[src/rtl/uart_pkg.sv]
// Shared UART constants: default input clock and baud rate, plus counter sizing helper.
package uart_pkg;

    localparam int unsigned CLK_FREQ_HZ_DEFAULT = 100_000_000;
    localparam int unsigned BAUD_RATE_DEFAULT   = 9600;

    // A counter spanning 0..half-1 still needs one bit when half is 1.
    function automatic int unsigned cnt_width(input int unsigned half);
        return (half <= 1) ? 1 : $clog2(half);
    endfunction

endpackage

[src/rtl/clock_divider.sv]
// Divides clk down to a 50% duty div_clk of period 2*HALF cycles, with a one-cycle
// div_tick marking each div_clk rising edge.
module clock_divider
    import uart_pkg::*;
#(
    parameter int unsigned CLK_FREQ_HZ = CLK_FREQ_HZ_DEFAULT,
    parameter int unsigned BAUD_RATE   = BAUD_RATE_DEFAULT
) (
    input  logic clk,
    input  logic rst_l,
    output logic div_clk,
    output logic div_tick
);

    // Guard the division so a zero baud rate reaches the elaboration check below.
    localparam int unsigned DIV   = (BAUD_RATE == 0) ? 0 : CLK_FREQ_HZ / BAUD_RATE;
    localparam int unsigned HALF  = DIV / 2;
    localparam int unsigned CNT_W = cnt_width(HALF);
    localparam logic [CNT_W-1:0] LAST = CNT_W'(HALF - 1);

    generate
        if (BAUD_RATE == 0 || DIV < 2) begin : g_bad_params
            $error("clock_divider: BAUD_RATE must be nonzero and CLK_FREQ_HZ/BAUD_RATE >= 2");
        end
    endgenerate

    logic [CNT_W-1:0] cnt;
    logic             wrap;

    assign wrap = (cnt == LAST);

    // rst_l is active-high despite its name.
    always_ff @(posedge clk) begin
        if (rst_l) begin
            cnt      <= '0;
            div_clk  <= 1'b0;
            div_tick <= 1'b0;
        end else begin
            cnt      <= wrap ? '0 : cnt + CNT_W'(1);
            div_tick <= wrap & ~div_clk;
            if (wrap) begin
                div_clk <= ~div_clk;
            end
        end
    end

endmodule

[config.mk]
export PLATFORM = ihp-sg13g2
export DESIGN_NAME = clock_divider
export DESIGN_NICKNAME = d
export VERILOG_FILES = /design/src/rtl/uart_pkg.sv /design/src/rtl/clock_divider.sv
export SDC_FILE = /design/constraint.sdc
export NUM_CORES = 1
export LEC_CHECK = 0
export BUFFER_PORTS_ARGS = -buffer_cell sg13g2_buf_2
export CAP_MARGIN = 20
export CORE_AREA = 22 22 85 88
export CTS_BUF_LIST = sg13g2_buf_16
export DETAILED_ROUTE_END_ITERATION = 12
export DIE_AREA = 0 0 107 110
export HOLD_SLACK_MARGIN = 0.12
export PLACE_DENSITY = 0.47
export SYNTH_ARGS = -nofsm -noshare
export SYNTH_HDL_FRONTEND = slang
export SYNTH_SLANG_ARGS = --single-unit
[constraint.sdc]
create_clock -name clk -period 1.95 [get_ports clk]
set_input_delay 0.195 -clock clk [delete_from_list [all_inputs] [get_ports clk]]
set_output_delay 0.195 -clock clk [all_outputs]
set_load 0.02 [all_outputs]
==> results of run 1 <==
==> where the power goes <==
group	internal, mW	switching, mW
combinational	0.00367	0.00772
clock	0.374	0.113
sequential	0.424	0.00462
==> worst max path at each step <==
stage / start / end
floorplan: cnt[1] / cnt[11]
finish: cnt[0] / cnt[8]
CTS: cnt[0] / cnt[8]
global placement: cnt[0] / cnt[7]
global route: cnt[0] / cnt[9]
detailed placement: cnt[0] / cnt[8]
==> cells by family after synthesis <==
| kind of cell | after synthesis |
|---|---|
| xor gates and xnor gates | 10 |
| and+or+nand+nor | 35 |
| AOI/OAI and AO/OA | 7 |
| other | 1 |
| DFF | 15 |
| buffers and inverters | 5 |
==> per-layer routing <==
layer	part of all wire	global-route usage
Metal5	0	0
Metal3	0.44	0.0414
Metal2	0.55	0.0645
Metal4	0.010	0
==> cells in the final DEF, fill, tap and decap left out <==
cell type and n:
dfrbpq_1 15, tiehi 15, nor2_1 12, xor2_1 6, inv_1 5, nand4_1 5, buf_16 5, nand3_1 4
o21ai_1 4, xnor2_1 4, nand2_1 3, nand2b_1 3, a21oi_1 3, buf_2 3, or3_1 2, or4_1 2
and4_2 1, and3_1 1, and2_1 1, nor4_1 1, buf_1 1
==> metrics by stage <==
stage / instances / hold WS, ps / power (mW)
finish: 96 / 217 / 0.926
CTS: 96 / 213 / 0.934
global placement: 90 / 300 / 0.442
floorplan: 87 / 248 / 0.439
global route: 96 / 228 / 0.950
detailed placement: 90 / 301 / 0.442
==> sequential cells by signal (all words and copies together), names as in the netlist <==
register  count
div_clk       1
div_tick      1
cnt          13
==> worst register-to-register path: stages, from the launching register on <==
cell and delay, ps:
dfrbpq_1 240, and4_2 230, nand4_1 190, o21ai_1 270
buf_1 200, nor2_1 60
==> cell type report <==
class                   count  area share
inverters                   4      0.0130
clock buffers               5       0.136
repair buffers              4      0.0206
multi-input cells          52       0.322
flip-flops and latches     15       0.440
clock inverters             1     0.00326
tie cells                  15      0.0651
==> results.yml, run 1 <==
synthesis:
  syn_inst: 73
  synth_area_sq_mm: 0.00132
  postSynthAreaPerCell_sq_um: 18.0
  ys_seq_elements: 15
  dominantRegCellSynth: "dfrbpq_1"
  yosysSeqAreaShare: 0.558
  synth_top_area_cell: "dfrbpq_1"
  synth_comb_area_leader: "simple AND/OR/NAND/NOR gates"
  yosys_warnings: 1
  yosys-top-cells-area: "dfrbpq_1 (56%), nor2_1 (6.6%), xor2_1 (6.6%)"
  yosysMostFrequentCell: "dfrbpq_1"
  yosys.area_share.simple: 0.251
  synth.area.mux_share: 0
  netlist-cell-type-count: 19
  synth_top_area_frac: 0.558
  synth_compound_area_frac: 0.0482
  synth_common_cells: "dfrbpq_1 (15), nor2_1 (12), xor2_1 (6)"
  synthXorXnorAreaFrac: 0.110
final_layout:
  drive_gt1_frac: 0.0938
  post-route-util: 0.414
  design_area_sq_mm: 0.00167
  multi_input_area_sq_um: 539
  layout.nets: 99
  n_antenna_cell: 0
  synthToLayoutAreaGrowth_pct: 26.9
  fillers: 257
  regArea_sq_um: 735
setup_path:
  required_ps: 1960
  slowest_stage: "o21ai_1"
  path_depth: 5
  crit_path_start_kind: "flop"
  cp-end-kind: "flop"
  path_delay_family: "simple AND/OR/NAND/NOR gates"
  max_stage_delay_ps: 270
  r2r-start: "cnt[0]"
  cp_cell_sequence: "and4_2, nand4_1, o21ai_1, buf_1, nor2_1"
  r2r_slack_ps: 640
  path_class: "reg2reg"
  crit_buf_inv: 1
  cp.arrival_ps: 1320
  r2r_cells: 5
  timing.rr.end: "cnt[8]"
  path_max_fanout: 7
routing:
  wl_um: 1760
  drc: 0
  drt-metal2-wl_um: 969
  routed-wl-metal4_um: 18
  vias: 504
  dr.pass1.iters: 4
  viasPerCell: 5.25
  metal3_length_um: 774
  first_iter_violations: 29
  detail-route-antenna-nets: 0
  wire_per_inst_um: 18.4
timing:
  clock_skew_ps: 1.10
  rsz0062_at_grt: "false"
  slew_viol_final: 0
  hold_viol: 0
  min_period_ps: 1310
  setup_tns_ps: 0
  setup_viol: 0
  max_freq_ghz: 0.764
  fanout_violations: 0
  final_critical_path_setup_slack_ps: 642
  worst_pin_slew_ps: 257
  maxSlewHeadroom: 0.898
  fin_crit_sh: 0.671
clocking:
  clkTransAtPathRegs_ps: 20
  clock_latency_ps: 130
  postCtsSetupBuffers: 0
  numCtsBuffers: 5
  ctsResizeCount: 0
  root_buffer: "buf_16"
  clock_path_buffers: 2
  cts_hold_buf: 0
  cts_tree: "built"
  htree_levels: 2
  clkSinkCount: 15
grt:
  grt_usage: 0.0259
  grt_max_degree: 8
  antenna_found_initial: 0
  grt_pass1_wl_um: 3030
  grt_pass1_vias: 537
  gr-total-overflow: 0
placed_design:
  post_dp_cell_area_sq_mm: 0.00144
  place_hpwl_um: 1290
  dp_worst_setup_slack_ps: 650
  io_buffers: 3
  globalplace.congestion: 0.453
floorplan:
  die_w_um: 107
  tap_cells: 0
  die_area_sq_mm: 0.0118
  num_rows: 17
  num_io_pins: 4
  start_util: 0.326
  core_area_sq_mm: 0.00404
  die-height_um: 110
status:
  status: "completed"
pwr:
  peakVddDrop_mv: 4.75
  powerDensity_mw_per_mm2: 554
  power_leakage_nw: 155
hold_path:
  hold_end: "div_clk"
  whs_path_depth: 2
  hp-class: "in2reg"
  hp-start: "rst_l"
flow_run:
  drv_cap: 0
Note: power is estimated with default switching activity, not from simulation.
==> run 2, diff against run 1 <==
--- a/config.mk
+++ b/config.mk
@@ -12,7 +12,7 @@
 export DETAILED_ROUTE_END_ITERATION = 12
 export DIE_AREA = 0 0 107 110
 export HOLD_SLACK_MARGIN = 0.12
-export PLACE_DENSITY = 0.47
+export PLACE_DENSITY = 0.49
 export SYNTH_ARGS = -nofsm -noshare
 export SYNTH_HDL_FRONTEND = slang
 export SYNTH_SLANG_ARGS = --single-unit
==> constraint.sdc (replaced) <==
create_clock -name clk -period 1.2 [get_ports clk]
set_input_delay 0.12 -clock clk [delete_from_list [all_inputs] [get_ports clk]]
set_output_delay 0.12 -clock clk [all_outputs]
set_load 0.02 [all_outputs]
==> results.yml, run 2 (synthesized netlist as in run 1, its figures left out) <==
floorplan:
  num_rows: 17
  num_io_pins: 4
  die_area_sq_mm: 0.0118
  start_util: 0.326
  die_w_um: 107
  tap_cells: 0
  core_area_sq_mm: 0.00404
  die-height_um: 110
placed_design:
  globalplace.congestion: 0.453
  post_dp_cell_area_sq_mm: 0.00148
  dp_worst_setup_slack_ps: 134
  place_inst: 95
  place_hpwl_um: 1350
  io_buffers: 3
clocking:
  clock_path_buffers: 2
  htree_levels: 2
  cts_hold_buf: 0
  clkTransAtPathRegs_ps: 20
  clock_latency_ps: 130
  postCtsSetupBuffers: 0
  root_buffer: "buf_16"
  clkSinkCount: 15
  ctsResizeCount: 0
  numCtsBuffers: 5
  cts_tree: "built"
setup_path:
  cp.arrival_ps: 1070
  crit_path_start_kind: "flop"
  crit_buf_inv: 1
  required_ps: 1210
  path_depth: 5
  path_max_fanout: 6
  cp-end-kind: "flop"
  path_delay_family: "simple AND/OR/NAND/NOR gates"
  path_class: "reg2reg"
  cp_cell_sequence: "and4_2, nand4_1, o21ai_1, buf_1, nor2_1"
  max_stage_delay_ps: 230
  slowest_stage: "and4_2"
  r2r_cells: 5
final_layout:
  top_register: "cnt"
  fillers: 256
  reg_top3: "cnt x13, div_clk x1, div_tick x1"
  mostFrequentLayoutCells: "dfrbpq_1 (15), tiehi (15), nor2_1 (12)"
  design_area_sq_mm: 0.00171
  synthToLayoutAreaGrowth_pct: 29.6
  layout.nets: 104
  largest_reg_flops: 13
  n_antenna_cell: 0
  layoutNonFillerInstCount: 101
  regArea_sq_um: 735
  multi_input_area_sq_um: 539
  drive_gt1_frac: 0.0891
timing:
  setup_viol: 0
  final_critical_path_setup_slack_ps: 145
  rsz0062_at_grt: "false"
  clock_skew_ps: 2.09
  fanout_violations: 0
  hold_viol: 0
  worst_pin_slew_ps: 201
  min_period_ps: 1060
  fin_crit_sh: 0.879
  holdWs_ps: 144
  maxSlewHeadroom: 0.920
  max_freq_ghz: 0.948
  setup_tns_ps: 0
  slew_viol_final: 0
pwr:
  netSwitchingFraction: 0.133
  p_int_mw: 1.30
  clkPwrFrac: 0.522
  combPwrFrac: 0.018
  powerDensity_mw_per_mm2: 881
  power_leakage_nw: 153
  p_sw_mw: 0.200
  seq_power_share: 0.459
  peakVddDrop_mv: 5.11
flow_run:
  drv_cap: 0
hold_path:
  whs_path_depth: 2
  hp-class: "in2reg"
routing:
  detail-route-antenna-nets: 0
  first_iter_violations: 22
  wl_um: 1710
  viasPerCell: 5.26
  dr.pass1.iters: 4
  wire_per_inst_um: 17.0
  vias: 531
  drc: 0
grt:
  grt_pass1_vias: 559
  gr-total-overflow: 0
  antenna_found_initial: 0
  grt_usage: 0.0249
  grt_max_degree: 7
  grt_pass1_wl_um: 3050
status:
  status: "completed"
[run 2: worst paths after layout]
path | start | end | slack [ps]
min reg2reg | div_clk | div_tick | 300
max reg2reg | cnt[6] | cnt[8] | 140
max | cnt[6] | cnt[8] | 140
min | rst_l | div_clk | 140
[run 2: worst reg2reg max path: cells and delay by family, from the launching register on]
kind | cells | stage delay (ps)
simple gates | 3 | 440
flops | 1 | 200
buf+inv | 1 | 160
compound gates | 1 | 130
[run 2: through the flow]
| step | total power [mW] | utilization |
|---|---|---|
| floorplan | 0.713 | - |
| global placement | 0.722 | 0.365 |
| detailed placement | 0.723 | 0.365 |
| CTS | 1.51 | 0.423 |
| global route | 1.54 | 0.423 |
| finish | 1.50 | 0.423 |
[run 2: power groups by stage]
stage | registers [mW] | logic [mW] | clock network [mW]
finish | 0.691 | 0.0275 | 0.785
global route | 0.692 | 0.0330 | 0.814
CTS | 0.691 | 0.0271 | 0.795
detailed placement | 0.696 | 0.0270 | 0
global placement | 0.696 | 0.0267 | 0
floorplan | 0.698 | 0.0148 | 0
[run 2: per-layer routing]
layer | track usage | wire [um] | vias to the layer above
Metal5 | 0 | 0 | -
Metal1 | - | - | 302
Metal2 | 0.0629 | 892 | 224
Metal3 | 0.0392 | 804 | 5
Metal4 | 0 | 15 | 0
[run 2: layout make-up]
cell class,instances,area share
Multi-Input combinational cell,52,0.316
Clock buffer,5,0.133
Sequential cell,15,0.430
Inverter,4,0.0128
Clock inverter,1,0.00319
Tie cell,15,0.0638
Timing Repair Buffer,9,0.0414
==> run 3, diff against run 2 <==
--- a/config.mk
+++ b/config.mk
@@ -8,7 +8,6 @@
 export BUFFER_PORTS_ARGS = -buffer_cell sg13g2_buf_2
 export CAP_MARGIN = 20
 export CORE_AREA = 22 22 85 88
-export CTS_BUF_LIST = sg13g2_buf_16
 export DETAILED_ROUTE_END_ITERATION = 12
 export DIE_AREA = 0 0 107 110
 export HOLD_SLACK_MARGIN = 0.12
==> constraint.sdc (replaced) <==
create_clock -name clk -period 0.9 [get_ports clk]
set_input_delay 0.09 -clock clk [delete_from_list [all_inputs] [get_ports clk]]
set_output_delay 0.09 -clock clk [all_outputs]
set_load 0.02 [all_outputs]
==> results.yml, run 3 (synthesized netlist as in run 1, its figures left out) <==
grt:
  grt_usage: 0.0279
  grt_pass1_wl_um: 3480
  grt_max_degree: 7
  gr-total-overflow: 0
  antenna_found_initial: 0
  grt_pass1_vias: 646
pwr:
  power_leakage_nw: 149
  peakVddDrop_mv: 4.10
  powerDensity_mw_per_mm2: 715
routing:
  drt-metal2-wl_um: 1150
  metal3_length_um: 918
  wl_um: 2110
  drc: 0
  vias: 620
  detail-route-antenna-nets: 0
  routed-wl-metal4_um: 44
  viasPerCell: 4.96
  dr.pass1.iters: 4
  wire_per_inst_um: 16.9
  first_iter_violations: 26
timing:
  setup_viol: 12
  max_freq_ghz: 0.987
  slew_viol_final: 0
  maxSlewHeadroom: 0.931
  worst_pin_slew_ps: 174
  hold_viol: 0
  clock_skew_ps: 14.2
  final_critical_path_setup_slack_ps: -113
  min_period_ps: 1010
  fin_crit_sh: 1.13
  fanout_violations: 0
  holdWs_ps: 328
  rsz0062_at_grt: "true"
placed_design:
  post_dp_cell_area_sq_mm: 0.00161
  place_hpwl_um: 1530
  io_buffers: 3
  globalplace.congestion: 0.453
floorplan:
  core_area_sq_mm: 0.00404
  num_io_pins: 4
  die_w_um: 107
  start_util: 0.326
  die_area_sq_mm: 0.0118
  num_rows: 17
  tap_cells: 0
  die-height_um: 110
final_layout:
  top_register: "cnt"
  mostFrequentLayoutCells: "buf_1 (24), tiehi (15), dfrbpq_1 (12)"
  n_antenna_cell: 0
  drive_gt1_frac: 0.192
  synthToLayoutAreaGrowth_pct: 35.0
  fillers: 248
  reg_top3: "cnt x13, div_clk x1, div_tick x1"
  layout_commonest_cell: "buf_1"
  layout.nets: 126
  regArea_sq_um: 740
  multi_input_area_sq_um: 573
  largest_reg_flops: 13
  design_area_sq_mm: 0.00178
setup_path:
  cp.arrival_ps: 1090
  cp-end-kind: "flop"
  crit_path_start_kind: "flop"
  max_stage_delay_ps: 200
  r2r_slack_ps: -110
  path_max_fanout: 3
  r2r_cells: 6
  timing.rr.end: "cnt[5]"
  r2r-start: "cnt[6]"
  required_ps: 980
  crit_start: "cnt[6]"
  cp_cell_sequence: "and4_2, nand4_1, o21ai_1, buf_2, buf_8, nor2_2"
  slowest_stage: "and4_2"
  path_class: "reg2reg"
hold_path:
  hp-start: "div_clk"
  hp-class: "reg2reg"
  hold_end: "div_tick"
  whs_path_depth: 1
clocking:
  clkSinkCount: 15
  numCtsBuffers: 5
  clock_latency_ps: 190
  cts_tree: "built"
  clock_path_buffers: 2
  htree_levels: 2
  clkTransAtPathRegs_ps: 60
  root_buffer: "buf_2"
flow_run:
  drv_cap: 0
status:
  status: "finished with violations"
  failed_checks: "negative setup slack"
==> run 3: cell types whose count changed in the layout (fill, tap and decap cells not counted), moves of 3 or more <==
cell and change:
buf_1 +18, buf_2 +8, buf_16 -5, nor2_1 -5, nor2_2 +5, dfrbpq_1 -3, dfrbpq_2 +3
==> run 3: worst max-delay path by stage <==
stage / to / slack (ps) / depth (start not counted)
2_1_floorplan: cnt[11] / -50 / 5
3_3_place_gp: cnt[11] / -50 / 5
3_5_place_dp: cnt[8] / -110 / 5
4_1_cts: cnt[9] / -110 / 5
5_1_grt: cnt[6] / -160 / 6
6_report: cnt[5] / -110 / 6
==> run 3: repair_timing <==
item                       4_1_cts  5_1_grt
setup endpoints to repair       11       12
gates resized for setup          0       11
hold endpoints to repair         5        0
setup buffers                    3        4
pin swaps                        4       10
hold buffers                     1        0
==> run 3: final cells by class <==
type	instances	area share
Inverter	4	0.0122
Timing Repair Buffer	31	0.151
Tie cell	15	0.0612
Clock inverter	1	0.00306
Multi-Input combinational cell	52	0.322
Clock buffer	7	0.0337
Sequential cell	15	0.416
==> run 3: report_power, final <==
part / switching [mW] / internal [mW]
clock: 0.168 / 0.138
combinational: 0.0294 / 0.0198
sequential: 0.00297 / 0.912
total: 0.201 / 1.07
==> run 3: per-layer routing <==
metal,part of all wire,up-vias,global-route usage
Metal1,-,350,-
Metal2,0.54,264,0.0678
Metal3,0.43,6,0.0462
Metal4,0.021,0,0
Metal5,0,-,0
==> run 3: metrics by stage <==
step | power [mW] | std cells | TNS [ps] | setup slack [ps] | util
floorplan | 0.954 | 87 | -486 | -50.4 | -
global placement | 0.968 | 112 | -364 | -51.1 | 0.399
detailed placement | 0.968 | 112 | -956 | -110 | 0.399
CTS | 1.28 | 123 | -926 | -113 | 0.423
global route | 1.32 | 125 | -1770 | -160 | 0.440
finish | 1.27 | 125 | -1110 | -113 | 0.440
==> run 3: worst max-delay path: cells and delay by family, from the launching register on <==
kind | cells | cell delay [ps]
AO/OA/AOI/OAI | 1 | 160
buffers and inverters | 2 | 200
flip-flops | 1 | 190
AND/OR/NAND/NOR | 3 | 350
